## config.mk

```make
export PLATFORM = asap7
export DESIGN_NAME = overlap_ctrl_flat
export DESIGN_NICKNAME = d
export VERILOG_FILES = /design/src/rtl/overlap_ctrl_if.sv /design/src/rtl/overlap_ctrl.sv /design/src/flat_wrapper.sv
export SDC_FILE = /design/constraint.sdc
export NUM_CORES = 1
export LEC_CHECK = 0
export BUFFER_PORTS_ARGS = -buffer_cell BUFx2_ASAP7_75t_R
export CORE_MARGIN = 3
export CORE_UTILIZATION = 36
export CORNER = BC
export DETAILED_ROUTE_END_ITERATION = 6
export PLACE_DENSITY = 0.67
export SYNTH_ARGS = -nofsm -noshare
export SYNTH_HDL_FRONTEND = slang
export SYNTH_SLANG_ARGS = --single-unit
```

## constraint.sdc

```tcl
# times in ps, capacitances in fF
create_clock -name clock -period 370 [get_ports clock]
set_input_delay 37 -clock clock [delete_from_list [all_inputs] [get_ports clock]]
set_output_delay 37 -clock clock [all_outputs]
set_load 10 [all_outputs]
```

## src/rtl/overlap_ctrl_if.sv

```systemverilog
// Handshake and strobe bundle between overlap_ctrl and the window RAM / overlap / downstream side.
// OVERLAP_CTRL_STALL_CNT_EN adds the stall_count observation output.
interface overlap_ctrl_if #(
    parameter int BEAT_AW = 7
);
    logic               start;
    logic               busy;
    logic               done;
    logic               mem_rd;
    logic               mem_sel;
    logic [BEAT_AW-1:0] mem_addr;
    logic               mem_oe;
    logic               ovl_load;
    logic               ovl_action;
    logic               out_valid;
    logic               out_ready;
    logic [BEAT_AW-1:0] out_addr;
`ifdef OVERLAP_CTRL_STALL_CNT_EN
    logic [15:0]        stall_count;
`endif

    modport master (
`ifdef OVERLAP_CTRL_STALL_CNT_EN
        output stall_count,
`endif
        input  start, out_ready,
        output busy, done, mem_rd, mem_sel, mem_addr, mem_oe,
        output ovl_load, ovl_action, out_valid, out_addr
    );

    modport slave (
`ifdef OVERLAP_CTRL_STALL_CNT_EN
        input  stall_count,
`endif
        output start, out_ready,
        input  busy, done, mem_rd, mem_sel, mem_addr, mem_oe,
        input  ovl_load, ovl_action, out_valid, out_addr
    );
endinterface

```

## src/rtl/overlap_ctrl.sv

```systemverilog
// Beat sequencer for the AAC overlap/add datapath; owns dataBus arbitration (RAM vs overlap).
// Define OVERLAP_CTRL_STALL_CNT_EN to add the saturating backpressure counter stall_count.
//
// state  | meaning
// IDLE   | waiting for start
// FA     | read previous-window tail beat
// LA     | RAM drives bus, overlap loads pcm1
// FB     | read current-window head beat
// LB     | RAM drives bus, overlap loads pcm2
// SUM    | overlap registers pcm1+pcm2
// DRV    | overlap drives bus, beat offered downstream until out_ready
// DONE   | one-cycle frame-complete pulse
module overlap_ctrl #(
    parameter int HALF_WINDOW = 512,
    parameter int BEAT_AW     = 7
) (
    input  logic           clock,
    input  logic           reset,
    overlap_ctrl_if.master ovl
);
    localparam logic [BEAT_AW-1:0] LAST_BEAT = BEAT_AW'(HALF_WINDOW / 4 - 1);

    typedef enum logic [2:0] {
        S_IDLE, S_FA, S_LA, S_FB, S_LB, S_SUM, S_DRV, S_DONE
    } state_t;

    state_t             state_q, state_d;
    logic [BEAT_AW-1:0] beat_q, beat_d;

    always_ff @(posedge clock or negedge reset) begin
        if (!reset) begin
            state_q <= S_IDLE;
            beat_q  <= '0;
        end else begin
            state_q <= state_d;
            beat_q  <= beat_d;
        end
    end

    // Outputs depend only on state_q/beat_q; out_ready only steers the next state.
    always_comb begin
        state_d        = state_q;
        beat_d         = beat_q;
        ovl.busy       = (state_q != S_IDLE);
        ovl.done       = 1'b0;
        ovl.mem_rd     = 1'b0;
        ovl.mem_sel    = 1'b0;
        ovl.mem_addr   = '0;
        ovl.mem_oe     = 1'b0;
        ovl.ovl_load   = 1'b0;
        ovl.ovl_action = 1'b0;
        ovl.out_valid  = 1'b0;
        ovl.out_addr   = '0;
        case (state_q)
            S_IDLE: begin
                if (ovl.start) state_d = S_FA;
            end
            S_FA: begin
                ovl.mem_rd   = 1'b1;
                ovl.mem_addr = beat_q;
                state_d      = S_LA;
            end
            S_LA: begin
                ovl.mem_oe   = 1'b1;
                ovl.ovl_load = 1'b1;
                state_d      = S_FB;
            end
            S_FB: begin
                ovl.mem_rd   = 1'b1;
                ovl.mem_sel  = 1'b1;
                ovl.mem_addr = beat_q;
                state_d      = S_LB;
            end
            S_LB: begin
                ovl.mem_oe   = 1'b1;
                ovl.ovl_load = 1'b1;
                state_d      = S_SUM;
            end
            S_SUM: begin
                state_d = S_DRV;
            end
            S_DRV: begin
                ovl.ovl_action = 1'b1;
                ovl.out_valid  = 1'b1;
                ovl.out_addr   = beat_q;
                if (ovl.out_ready) begin
                    if (beat_q == LAST_BEAT) begin
                        state_d = S_DONE;
                    end else begin
                        beat_d  = beat_q + 1'b1;
                        state_d = S_FA;
                    end
                end
            end
            S_DONE: begin
                ovl.done = 1'b1;
                beat_d   = '0;
                state_d  = S_IDLE;
            end
            default: begin
                state_d = S_IDLE;
                beat_d  = '0;
            end
        endcase
    end

`ifdef OVERLAP_CTRL_STALL_CNT_EN
    logic [15:0] stall_q;

    always_ff @(posedge clock or negedge reset) begin
        if (!reset) begin
            stall_q <= '0;
        end else if (state_q == S_IDLE && ovl.start) begin
            stall_q <= '0;
        end else if (state_q == S_DRV && !ovl.out_ready && stall_q != 16'hFFFF) begin
            stall_q <= stall_q + 16'd1;
        end
    end

    assign ovl.stall_count = stall_q;
`endif
endmodule

```

## src/flat_wrapper.sv

```systemverilog
// flat-port wrapper written by rule: the top's interface ports become plain ports
module overlap_ctrl_flat 
#(
    parameter int HALF_WINDOW = 512,
    parameter int BEAT_AW     = 7
)
  (clock, reset, ovl_start, ovl_out_ready, ovl_busy, ovl_done, ovl_mem_rd, ovl_mem_sel, ovl_mem_addr, ovl_mem_oe, ovl_ovl_load, ovl_ovl_action, ovl_out_valid, ovl_out_addr);
  overlap_ctrl_if #(.BEAT_AW(BEAT_AW)) ovl_i ();
  input  logic clock;
  input  logic reset;
  input wire logic [$bits(ovl_i.start)-1:0] ovl_start;
  input wire logic [$bits(ovl_i.out_ready)-1:0] ovl_out_ready;
  output wire logic [$bits(ovl_i.busy)-1:0] ovl_busy;
  output wire logic [$bits(ovl_i.done)-1:0] ovl_done;
  output wire logic [$bits(ovl_i.mem_rd)-1:0] ovl_mem_rd;
  output wire logic [$bits(ovl_i.mem_sel)-1:0] ovl_mem_sel;
  output wire logic [$bits(ovl_i.mem_addr)-1:0] ovl_mem_addr;
  output wire logic [$bits(ovl_i.mem_oe)-1:0] ovl_mem_oe;
  output wire logic [$bits(ovl_i.ovl_load)-1:0] ovl_ovl_load;
  output wire logic [$bits(ovl_i.ovl_action)-1:0] ovl_ovl_action;
  output wire logic [$bits(ovl_i.out_valid)-1:0] ovl_out_valid;
  output wire logic [$bits(ovl_i.out_addr)-1:0] ovl_out_addr;
  assign ovl_i.start = ovl_start;
  assign ovl_i.out_ready = ovl_out_ready;
  assign ovl_busy = ovl_i.busy;
  assign ovl_done = ovl_i.done;
  assign ovl_mem_rd = ovl_i.mem_rd;
  assign ovl_mem_sel = ovl_i.mem_sel;
  assign ovl_mem_addr = ovl_i.mem_addr;
  assign ovl_mem_oe = ovl_i.mem_oe;
  assign ovl_ovl_load = ovl_i.ovl_load;
  assign ovl_ovl_action = ovl_i.ovl_action;
  assign ovl_out_valid = ovl_i.out_valid;
  assign ovl_out_addr = ovl_i.out_addr;
  overlap_ctrl #(.HALF_WINDOW(HALF_WINDOW), .BEAT_AW(BEAT_AW)) u_core (.clock(clock), .reset(reset), .ovl(ovl_i));
endmodule
```

==> results of run 1 <==
per-stage QoR:
| stage | setup slack (ps) | total power [W] | hold WS (ps) |
|---|---|---|---|
| 2_1_floorplan | 164 | 0.000354 | 20.1 |
| 3_3_place_gp | 144 | 0.000380 | 40.1 |
| 3_5_place_dp | 143 | 0.000382 | 40.9 |
| 4_1_cts | 109 | 0.000406 | 7.38 |
| 5_1_grt | 98.9 | 0.000418 | 7.24 |
| 6_report | 109 | 0.000403 | 6.05 |
metal layers:
layer | part of all wire, % | global-route usage (%)
M2 | 30 | 4.70
M3 | 49 | 5.05
M4 | 14 | 1.75
M5 | 7.6 | 1.06
M6 | 0 | 0
M7 | 0 | 0
cell type report:
cell class                 count  area, sq um
inverter                      14        0.612
tap                           40         1.17
tie                           10        0.437
multi-input combinational     58         6.08
timing repair buffer          25         1.82
clock buffer                   3        0.219
sequential                    10         3.79
fill                         179         16.2
flip-flops by register name, summed over array words and instances, names as in the netlist:
signal and flops:
u_core.state_q 3, u_core.beat_q 7
Yosys cell counts:
master                   number  area, sq um
AND2x2_ASAP7_75t_R            3        0.262
AND3x1_ASAP7_75t_R           16         1.40
AND4x1_ASAP7_75t_R            1        0.102
AO21x1_ASAP7_75t_R            3        0.262
AO21x2_ASAP7_75t_R            1        0.102
AO221x2_ASAP7_75t_R           1        0.160
AO32x1_ASAP7_75t_R            1        0.117
AOI21x1_ASAP7_75t_R           1        0.117
BUFx2_ASAP7_75t_R             6        0.437
BUFx3_ASAP7_75t_R             1       0.0875
BUFx6f_ASAP7_75t_R            3        0.437
DFFASRHQNx1_ASAP7_75t_R      10         3.79
INVx1_ASAP7_75t_R            14        0.612
NAND2x1_ASAP7_75t_R           3        0.262
NOR2x1_ASAP7_75t_R            1       0.0875
OA211x2_ASAP7_75t_R           7        0.816
OA21x2_ASAP7_75t_R            1        0.102
OAI21x1_ASAP7_75t_R           3        0.350
OAI22x1_ASAP7_75t_R           5        0.729
OR2x2_ASAP7_75t_R             1       0.0875
OR3x1_ASAP7_75t_R             4        0.350
OR3x4_ASAP7_75t_R             2        0.262
OR4x2_ASAP7_75t_R             3        0.350
TIEHIx1_ASAP7_75t_R           1       0.0437
XOR2x2_ASAP7_75t_R            1        0.160
kinds of logic after synthesis:
logic type / share of synthesized area (%)
AOI/OAI and AO/OA: 24.0
DFF: 33.0
other: 0.381
xor gates and xnor gates: 1.40
and+or+nand+nor: 27.5
buffers and inverters: 13.7
where the power goes:
group	switching [W]	internal, W
clock	0.0000141	0.0000109
sequential	0.0000469	0.0000688
combinational	0.000176	0.0000868
worst paths after layout:
check	startpoint	end	cells past startpoint
worst min register to register	u_core.beat_q[6]	u_core.beat_q[6]	1
worst max register to register	u_core.state_q[0]	u_core.beat_q[3]	4
worst max-delay path	u_core.state_q[0]	ovl_mem_sel	3
worst min-delay path	reset	u_core.beat_q[0]	1
min in group clock	ovl_out_ready	u_core.state_q[0]	2
max in group asynchronous	reset	u_core.state_q[1]	1
==> flow_metrics.env, run 1 <==
export IMPL_die_y_microns=11.6
export IMPL_critical_path_top_delay_family="buffers and inverters"
export IMPL_post_cts_resized=0
export IMPL_worstPathCellList="INVx1 > AND3x1 > BUFx2"
export IMPL_place_port_buffers=25
export IMPL_syn_avg_cell_area_sq_um=0.124
export IMPL_place_congestion=0.462
export IMPL_critical_path_n_buffers_inverters=2
export IMPL_maxCapViolations=0
export IMPL_clock_root_buffer="BUFx2_ASAP7_75t_R"
export IMPL_timing_reg2reg_setup_slack_ps=146
export IMPL_final_instance_count_without_filler_cells=160
export IMPL_synth_warnings=1
export IMPL_floorplan_rows=20
export IMPL_dpl_hpwl_microns=234
export IMPL_first_pass_grt_wire_length_microns=441
export IMPL_timing_critical_path_from_type="flop"
export IMPL_post_route_drc_count=0
export IMPL_worstMarginPinSlew_ps=90.1
export IMPL_status="complete, no violations"
export IMPL_global_route_usage_total_pct=2.57
export IMPL_number_of_detailed_route_iterations_in_the_first_pass=4
export IMPL_cp_slowest_stage_delay_ps=75
export IMPL_die_area_sq_um=136
export IMPL_final_design_area_no_fill_sq_um=14.1
export IMPL_ant_nets=0
export IMPL_cts_buffers_inserted=3
export IMPL_syn_cell_area_sq_um=11.5
export IMPL_antenna_diode_count=0
export IMPL_final_setup_skew_ps=1.72
export IMPL_worst_endpoint_arrival_ps=224
export IMPL_finalSetupViolCount=0
export IMPL_vias=984
export IMPL_floorplan_initialDensity_pct=37.9
export IMPL_setup_tns_ps=0
export IMPL_clkSlewWorstSetupHoldPaths_ps=15
export IMPL_finish_net_count=126
export IMPL_most_frequent_cells_in_the_layout="BUFx2_ASAP7_75t_R, AND3x1_ASAP7_75t_R, INVx1_ASAP7_75t_R"
export IMPL_worst_slew_margin_rel_pct=71.8
export IMPL_cp_capture_type="output port"
export IMPL_critPathRequiredTime_ps=333
export IMPL_yosys_register_bits=10
export IMPL_routed_wl_microns=290
export IMPL_dieWidth_microns=11.6
export IMPL_finalMaxSlewViolations=0
export IMPL_detailedRoute_firstIterationViolations=25
export IMPL_amount_of_wire_on_m3_after_detailed_routing_microns=141
export IMPL_grt_ovfl_total=0
export IMPL_layout_min_cycle_time_ps=261
export IMPL_cts_post_setup_buffers_inserted=0
export IMPL_detailed_place_area_sq_um=13.9
export IMPL_final_period_utilization_pct=70.5
export IMPL_layout_overhead_on_the_synthesized_area_pct=23.0
export IMPL_grt_start_max_net_pins=18
export IMPL_floorplan_core_area_sq_um=30.3
export IMPL_netlist_instances=93
export IMPL_placedCellCount=157
export IMPL_insertion_delay_ps=29
export IMPL_setup_repair_after_global_routing_missed_its_margin="false"
export IMPL_final_common_cell="BUFx2_ASAP7_75t_R"
export IMPL_post_drt_via_cell_ratio=6.15
export IMPL_ir_worst_vdd_uv=15400
export IMPL_leakagePower_nw=7.35
export IMPL_ys_seq_area_share_pct=33.0
export IMPL_worstPathMaxFanout=17
export IMPL_cts_hold_fix_buffers=0
export IMPL_cts_sink_count=10
export IMPL_detailroute_wirelength_m4_microns=40
export IMPL_max_clock_path_buffers=2
export IMPL_layout_drive_gt1_share_pct=40.0
export IMPL_holdCritPathClass="primary input to async pin"
export IMPL_routedWlPerCell_microns=1.81
export IMPL_timing_hold_violations_final=0
export IMPL_final_util_pct=46.6
export IMPL_first_global_vias=883
export IMPL_worst_path_class_setup="flop to output port"
export IMPL_p_per_area_nw_per_um2=28500
export IMPL_maximum_level_of_the_cts_h_tree=1
export IMPL_m2_wire_length_microns=86
export IMPL_num_io_pins=26
export IMPL_max_clock_freq_mhz=3840
export IMPL_yosys_cell_types_count=25
export IMPL_cp_slowest_cell="DFFASRHQNx1_ASAP7_75t_R"
export IMPL_cts_tree="built"
Power figures use the tool's default switching activity.
==> run 2, diff against run 1 <==
--- a/config.mk
+++ b/config.mk
@@ -5,12 +5,13 @@
 export SDC_FILE = /design/constraint.sdc
 export NUM_CORES = 1
 export LEC_CHECK = 0
+export ABC_AREA = 1
 export BUFFER_PORTS_ARGS = -buffer_cell BUFx2_ASAP7_75t_R
 export CORE_MARGIN = 3
 export CORE_UTILIZATION = 36
 export CORNER = BC
 export DETAILED_ROUTE_END_ITERATION = 6
-export PLACE_DENSITY = 0.67
+export PLACE_DENSITY = 0.68
 export SYNTH_ARGS = -nofsm -noshare
 export SYNTH_HDL_FRONTEND = slang
 export SYNTH_SLANG_ARGS = --single-unit
==> constraint.sdc (replaced) <==
# times in ps, capacitances in fF
create_clock -name clock -period 210 [get_ports clock]
set_input_delay 21 -clock clock [delete_from_list [all_inputs] [get_ports clock]]
set_output_delay 21 -clock clock [all_outputs]
set_load 10 [all_outputs]
==> run 2 against run 1 <==
Net effect: critical path depth rose by 1; total power rose by 57%; final cell count rose by 19%; non-clock buffer count rose by 11; setup slack got worse by 96 ps; global-route usage barely moved; synthesized area rose by 12%; register-to-register slack got worse by 120 ps; synthesized cell count rose by 15%; die area rose by 5.8%; clock power rose by 76%; clock skew fell by 0.35 ps.
==> flow_metrics.env, run 2 <==
export IMPL_status="complete, no violations"
export IMPL_ys_seq_area_share_pct=29.4
export IMPL_top_regs="u_core.beat_q (7), u_core.state_q (3)"
export IMPL_holdCritPathClass="primary input to async pin"
export IMPL_post_place_ws_ps=32.9
export IMPL_grt_start_max_net_pins=13
export IMPL_ir_worst_vdd_uv=8740
export IMPL_place_port_buffers=25
export IMPL_floorplan_initialDensity_pct=38.2
export IMPL_antenna_diode_count=0
export IMPL_clkSlewWorstSetupHoldPaths_ps=14
export IMPL_setup_tns_ps=0
export IMPL_routed_wl_microns=302
export IMPL_synth_top_area_share_pct=29.4
export IMPL_yosys_register_bits=10
export IMPL_synth_top_cells_by_count="INVx1_ASAP7_75t_R, NOR2x1_ASAP7_75t_R, OAI21x1_ASAP7_75t_R"
export IMPL_dpl_hpwl_microns=255
export IMPL_flip_flop_count_of_the_largest_register_after_layout=7
export IMPL_worst_setup_path_startpoint="u_core.state_q[2]"
export IMPL_cp_slowest_cell="DFFASRHQNx1_ASAP7_75t_R"
export IMPL_post_synthesis_simple_gate_area_fraction_pct=39.2
export IMPL_synth_main_ff_cell="DFFASRHQNx1_ASAP7_75t_R"
export IMPL_layout_overhead_on_the_synthesized_area_pct=31.0
export IMPL_synth_largest_area_cell="DFFASRHQNx1_ASAP7_75t_R"
export IMPL_most_frequent_cells_in_the_layout="BUFx2_ASAP7_75t_R, INVx1_ASAP7_75t_R, NOR2x1_ASAP7_75t_R"
export IMPL_synth_comb_area_leader="simple AND/OR/NAND/NOR gates"
export IMPL_p_per_area_nw_per_um2=37600
export IMPL_setup_repair_after_global_routing_missed_its_margin="false"
export IMPL_final_setup_skew_ps=1.37
export IMPL_max_clock_path_buffers=2
export IMPL_layout_drive_gt1_share_pct=34.5
export IMPL_critPathRequiredTime_ps=189
export IMPL_seqCellArea_sq_um=3.79
export IMPL_fillerInstances=193
export IMPL_finalSetupViolCount=0
export IMPL_worst_path_class_setup="flop to output port"
export IMPL_worstPathMaxFanout=12
export IMPL_rr_startpoint="u_core.beat_q[1]"
export IMPL_synthXorXnorAreaFrac_pct=1.25
export IMPL_async_flop_share_pct=100
export IMPL_final_instance_count_without_filler_cells=190
export IMPL_compound_gate_fraction_of_synth_area_pct=19.0
export IMPL_largest_register="u_core.beat_q"
export IMPL_num_io_pins=26
export IMPL_global_route_usage_total_pct=2.61
export IMPL_maxCapViolations=0
export IMPL_layout_min_cycle_time_ps=197
export IMPL_first_global_vias=993
export IMPL_floorplan_rows=21
export IMPL_detailedRoute_firstIterationViolations=37
export IMPL_finalMaxSlewViolations=0
export IMPL_place_congestion=0.491
export IMPL_syn_avg_cell_area_sq_um=0.120
export IMPL_worst_slew_margin_rel_pct=84.3
export IMPL_synth_area_top_cells="DFFASRHQNx1_ASAP7_75t_R, OAI21x1_ASAP7_75t_R, NOR2x1_ASAP7_75t_R"
export IMPL_ant_nets=0
export IMPL_vias=1010
export IMPL_number_of_detailed_route_iterations_in_the_first_pass=2
export IMPL_multi_input_comb_area_sq_um=7.65
export IMPL_power_w=0.000635
export IMPL_clock_root_buffer="BUFx2_ASAP7_75t_R"
export IMPL_worstPathCellList="BUFx3 > INVx1 > AND2x2 > BUFx2"
export IMPL_final_period_utilization_pct=93.8
export IMPL_cts_tree="built"
export IMPL_syn_cell_area_sq_um=12.9
export IMPL_post_drt_via_cell_ratio=5.32
export IMPL_cp_capture_type="output port"
export IMPL_die_y_microns=12.0
export IMPL_grt_ovfl_total=0
export IMPL_dieWidth_microns=12.0
export IMPL_placedCellCount=183
export IMPL_first_pass_grt_wire_length_microns=486
export IMPL_synth_warnings=1
export IMPL_timing_hold_violations_final=0
export IMPL_worst_endpoint_arrival_ps=176
export IMPL_yosys_cell_types_count=22
export IMPL_insertion_delay_ps=29
export IMPL_cp_slowest_stage_delay_ps=50
export IMPL_leakagePower_nw=9.10
export IMPL_cts_sink_count=10
export IMPL_maximum_level_of_the_cts_h_tree=1
export IMPL_worstMarginPinSlew_ps=50.1
export IMPL_setup_ws_ps=13.0
export IMPL_timing_critical_path_from_type="flop"
export IMPL_post_route_drc_count=0
export IMPL_adder_cell_area_share_of_the_yosys_netlist_pct=0
export IMPL_netlist_instances=107
export IMPL_cts_buffers_inserted=3
export IMPL_finish_net_count=154
export IMPL_floorplan_core_area_sq_um=33.7
export IMPL_max_clock_freq_mhz=5080
export IMPL_final_common_cell="BUFx2_ASAP7_75t_R"
export IMPL_die_area_sq_um=144
export IMPL_routedWlPerCell_microns=1.59
==> run 2: cell types whose count changed in the layout (fill, tap and decap cells not counted), moves of 3 or more <==
cell / delta
AOI21x1_ASAP7_75t_R: +3
NOR2x1_ASAP7_75t_R: +14
NAND2x1_ASAP7_75t_R: +6
NAND3x1_ASAP7_75t_R: +3
BUFx3_ASAP7_75t_R: +9
OR4x2_ASAP7_75t_R: -3
OA211x2_ASAP7_75t_R: -7
OAI22x1_ASAP7_75t_R: -5
AND3x1_ASAP7_75t_R: -7
OAI21x1_ASAP7_75t_R: +9
OR3x1_ASAP7_75t_R: -3
NAND2x2_ASAP7_75t_R: +4
==> run 2: cells by family after synthesis <==
family | after synthesis
flops | 10
xor+xnor | 1
buf+inv | 23
compound gates | 22
other cells | 1
simple gates | 50
==> run 2: final timing paths <==
check                                         end  slack (ps)  cells past startpoint
worst max-delay path                     ovl_done          13                      4
worst min register to register   u_core.beat_q[5]          62                      3
worst max register to register   u_core.beat_q[4]          30                      6
worst min-delay path             u_core.beat_q[4]           2                      2
max in group asynchronous        u_core.beat_q[0]         197                      2
min in group clock              u_core.state_q[2]          16                      3
==> run 2: final cells by class <==
type                    count  area share (%)
multi-input cells          73            45.4
flip-flops and latches     10            22.5
repair buffers             36            16.8
well taps                  42            7.26
inverters                  16            4.24
tie cells                  10            2.59
clock buffers               3            1.30
==> run 2: worst max-delay path: cells and delay by family (launching register included) <==
kind / cells / cell delay (ps)
buf+inv: 3 / 71
flops: 1 / 50
simple gates: 1 / 22
==> run 2: timing repair <==
item / CTS / global route
hold endpoints to repair: 10 / 0
setup buffers: 3 / 0
endpoints found under the setup margin: 6 / 0
gates resized for setup: 0 / 0
hold buffers: 1 / 0
==> run 2: per-layer routing <==
| layer | GRT usage, % | up-vias | share of wire [%] | wire [microns] |
|---|---|---|---|---|
| M1 | - | 410 | - | - |
| M2 | 5.46 | 543 | 38 | 116 |
| M3 | 4.47 | 45 | 42 | 128 |
| M4 | 2.13 | 12 | 16 | 48 |
| M5 | 0.823 | 0 | 3.0 | 9 |
| M6 | 0 | 0 | 0 | 0 |
| M7 | 0 | - | 0 | 0 |
==> run 2: stage by stage <==
step	hold slack, ps	cell area (sq um)	utilization, %
after global placement	25.8	16.3	48.4
after floorplan	4.10	13.3	-
final	2.25	16.9	50.1
after global routing	2.62	16.9	50.1
after detailed placement	25.9	16.3	48.4
after CTS	2.38	16.9	50.1
==> run 2: where the power goes <==
group | leakage (nW) | internal, W | switching [W]
logic | 7.89 | 0.000158 | 0.000316
clock network | 0.130 | 0.0000193 | 0.0000246
registers | 1.08 | 0.0000893 | 0.0000275
total | 9.10 | 0.000267 | 0.000368
==> run 3, diff against run 2 <==
--- a/config.mk
+++ b/config.mk
@@ -6,12 +6,14 @@
 export NUM_CORES = 1
 export LEC_CHECK = 0
 export ABC_AREA = 1
-export BUFFER_PORTS_ARGS = -buffer_cell BUFx2_ASAP7_75t_R
 export CORE_MARGIN = 3
 export CORE_UTILIZATION = 36
 export CORNER = BC
+export CTS_CLUSTER_DIAMETER = 50
 export DETAILED_ROUTE_END_ITERATION = 6
-export PLACE_DENSITY = 0.68
+export DONT_BUFFER_PORTS = 1
+export PLACE_DENSITY = 0.61
+export REMOVE_ABC_BUFFERS = 1
 export SYNTH_ARGS = -nofsm -noshare
 export SYNTH_HDL_FRONTEND = slang
 export SYNTH_SLANG_ARGS = --single-unit
==> run 3 against run 2 <==
Net effect: wire length decreased by 3.0%; largest cell class unchanged; count of clock-buffer cells in the layout unchanged; critical endpoint unchanged; die area unchanged.
==> flow_metrics.env, run 3 (synthesis results as in run 2) <==
export IMPL_floorplan_initialDensity_pct=38.2
export IMPL_num_io_pins=26
export IMPL_max_clock_path_buffers=2
export IMPL_ant_nets=0
export IMPL_routed_wl_microns=293
export IMPL_place_port_buffers=0
export IMPL_number_of_detailed_route_iterations_in_the_first_pass=2
export IMPL_maxCapViolations=0
export IMPL_floorplan_core_area_sq_um=33.7
export IMPL_timing_hold_violations_final=0
export IMPL_post_drt_via_cell_ratio=5.47
export IMPL_clkSlewWorstSetupHoldPaths_ps=14
export IMPL_vias=946
export IMPL_rr_startpoint="u_core.state_q[2]"
export IMPL_worstMarginPinSlew_ps=70.2
export IMPL_cts_tree="built"
export IMPL_cp_capture_type="output port"
export IMPL_first_pass_grt_wire_length_microns=462
export IMPL_die_area_sq_um=144
export IMPL_cts_sink_count=10
export IMPL_post_cts_resized=0
export IMPL_critPathRequiredTime_ps=189
export IMPL_holdCritPathClass="primary input to flop"
export IMPL_setup_repair_after_global_routing_missed_its_margin="false"
export IMPL_cts_buffers_inserted=3
export IMPL_max_clock_freq_mhz=4940
export IMPL_global_route_usage_total_pct=2.50
export IMPL_routedWlPerCell_microns=1.69
export IMPL_setup_tns_ps=0
export IMPL_layout_drive_gt1_share_pct=26.0
export IMPL_worst_setup_path_startpoint="u_core.state_q[2]"
export IMPL_dpl_hpwl_microns=247
export IMPL_timing_critical_path_from_type="flop"
export IMPL_detailed_place_area_sq_um=15.3
export IMPL_status="complete, no violations"
export IMPL_insertion_delay_ps=29
export IMPL_p_per_area_nw_per_um2=38300
export IMPL_leakagePower_nw=8.40
export IMPL_finalSetupViolCount=0
export IMPL_worst_endpoint_arrival_ps=181
export IMPL_post_route_drc_count=0
export IMPL_finalMaxSlewViolations=0
export IMPL_worstPathMaxFanout=8
export IMPL_most_frequent_cells_in_the_layout="INVx1_ASAP7_75t_R, NOR2x1_ASAP7_75t_R, BUFx3_ASAP7_75t_R"
export IMPL_clock_root_buffer="BUFx2_ASAP7_75t_R"
export IMPL_worst_slew_margin_rel_pct=78.1
export IMPL_worst_path_class_setup="flop to output port"
export IMPL_dieWidth_microns=12.0
export IMPL_grt_start_max_net_pins=12
export IMPL_place_congestion=0.480
export IMPL_final_period_utilization_pct=96.3
export IMPL_layout_min_cycle_time_ps=202
export IMPL_largest_register="u_core.beat_q"
export IMPL_first_global_vias=899
export IMPL_top_regs="u_core.beat_q (7), u_core.state_q (3)"
export IMPL_finish_net_count=137
export IMPL_layout_overhead_on_the_synthesized_area_pct=23.1
export IMPL_maximum_level_of_the_cts_h_tree=1
export IMPL_die_y_microns=12.0
export IMPL_final_setup_skew_ps=1.46
export IMPL_antenna_diode_count=0
export IMPL_flip_flop_count_of_the_largest_register_after_layout=7
export IMPL_worst_hold_startpoint="ovl_out_ready"
export IMPL_ir_worst_vdd_uv=7620
export IMPL_detailedRoute_firstIterationViolations=30
export IMPL_grt_ovfl_total=0
export IMPL_floorplan_rows=21
export IMPL_final_design_area_no_fill_sq_um=15.8
run 3: cell types whose count changed in the layout (fill, tap and decap cells not counted):
cell / change
BUFx2_ASAP7_75t_R: -24
BUFx3_ASAP7_75t_R: +5
BUFx6f_ASAP7_75t_R: +2
run 3: worst paths after layout:
kind / slack (ps) / cells past startpoint / endpoint
min: 1 / 2 / u_core.state_q[2]
max: 8 / 4 / ovl_done
min reg2reg: 63 / 3 / u_core.beat_q[5]
max in group asynchronous: 197 / 2 / u_core.state_q[0]
min in group asynchronous: 2 / 2 / u_core.beat_q[4]
max reg2reg: 32 / 6 / u_core.beat_q[4]
run 3: worst max-delay path: stages (launching register included):
cell and delay, ps:
DFFASRHQNx1_ASAP7_75t_R 61, BUFx3_ASAP7_75t_R 28, INVx1_ASAP7_75t_R 16, AND2x2_ASAP7_75t_R 22
BUFx3_ASAP7_75t_R 22
run 3: power breakdown:
group	internal, W	switching [W]
Combinational	0.000139	0.000301
Sequential	0.0000894	0.0000338
Clock	0.0000193	0.0000236
run 3: layout make-up:
type,count,area [sq um]
fill,194,17.8
multi-input combinational,73,7.65
sequential,10,3.79
timing repair buffer,19,1.81
tap,42,1.22
inverter,16,0.714
tie,10,0.437
clock buffer,3,0.219
run 3: timing repair:
action	CTS	global route
setup buffers	0	2
hold buffers	2	0
endpoints found under the setup margin	0	11
endpoints found under the hold margin	10	0
run 3: routing by layer:
layer / global-route usage [%] / vias up / routed length, microns
M5: 1.07 / 0 / 15
M3: 4.29 / 51 / 121
M7: 0 / - / 0
M2: 5.16 / 505 / 114
M4: 1.83 / 14 / 41
M1: - / 376 / -
M6: 0 / 0 / 0
run 3: through the flow:
| step | utilization [%] | setup slack, ps | hold slack (ps) | power (W) | cells |
|---|---|---|---|---|---|
| floorplan | - | 1.25 | 4.10 | 0.000479 | 109 |
| global placement | 45.5 | 34.1 | 4.58 | 0.000555 | 166 |
| detailed placement | 45.5 | 32.9 | 4.55 | 0.000557 | 166 |
| CTS | 46.5 | 0.922 | 0.897 | 0.000603 | 171 |
| global route | 47.1 | 0.581 | 0.568 | 0.000632 | 173 |
| finish | 47.1 | 7.68 | 1.41 | 0.000607 | 173 |
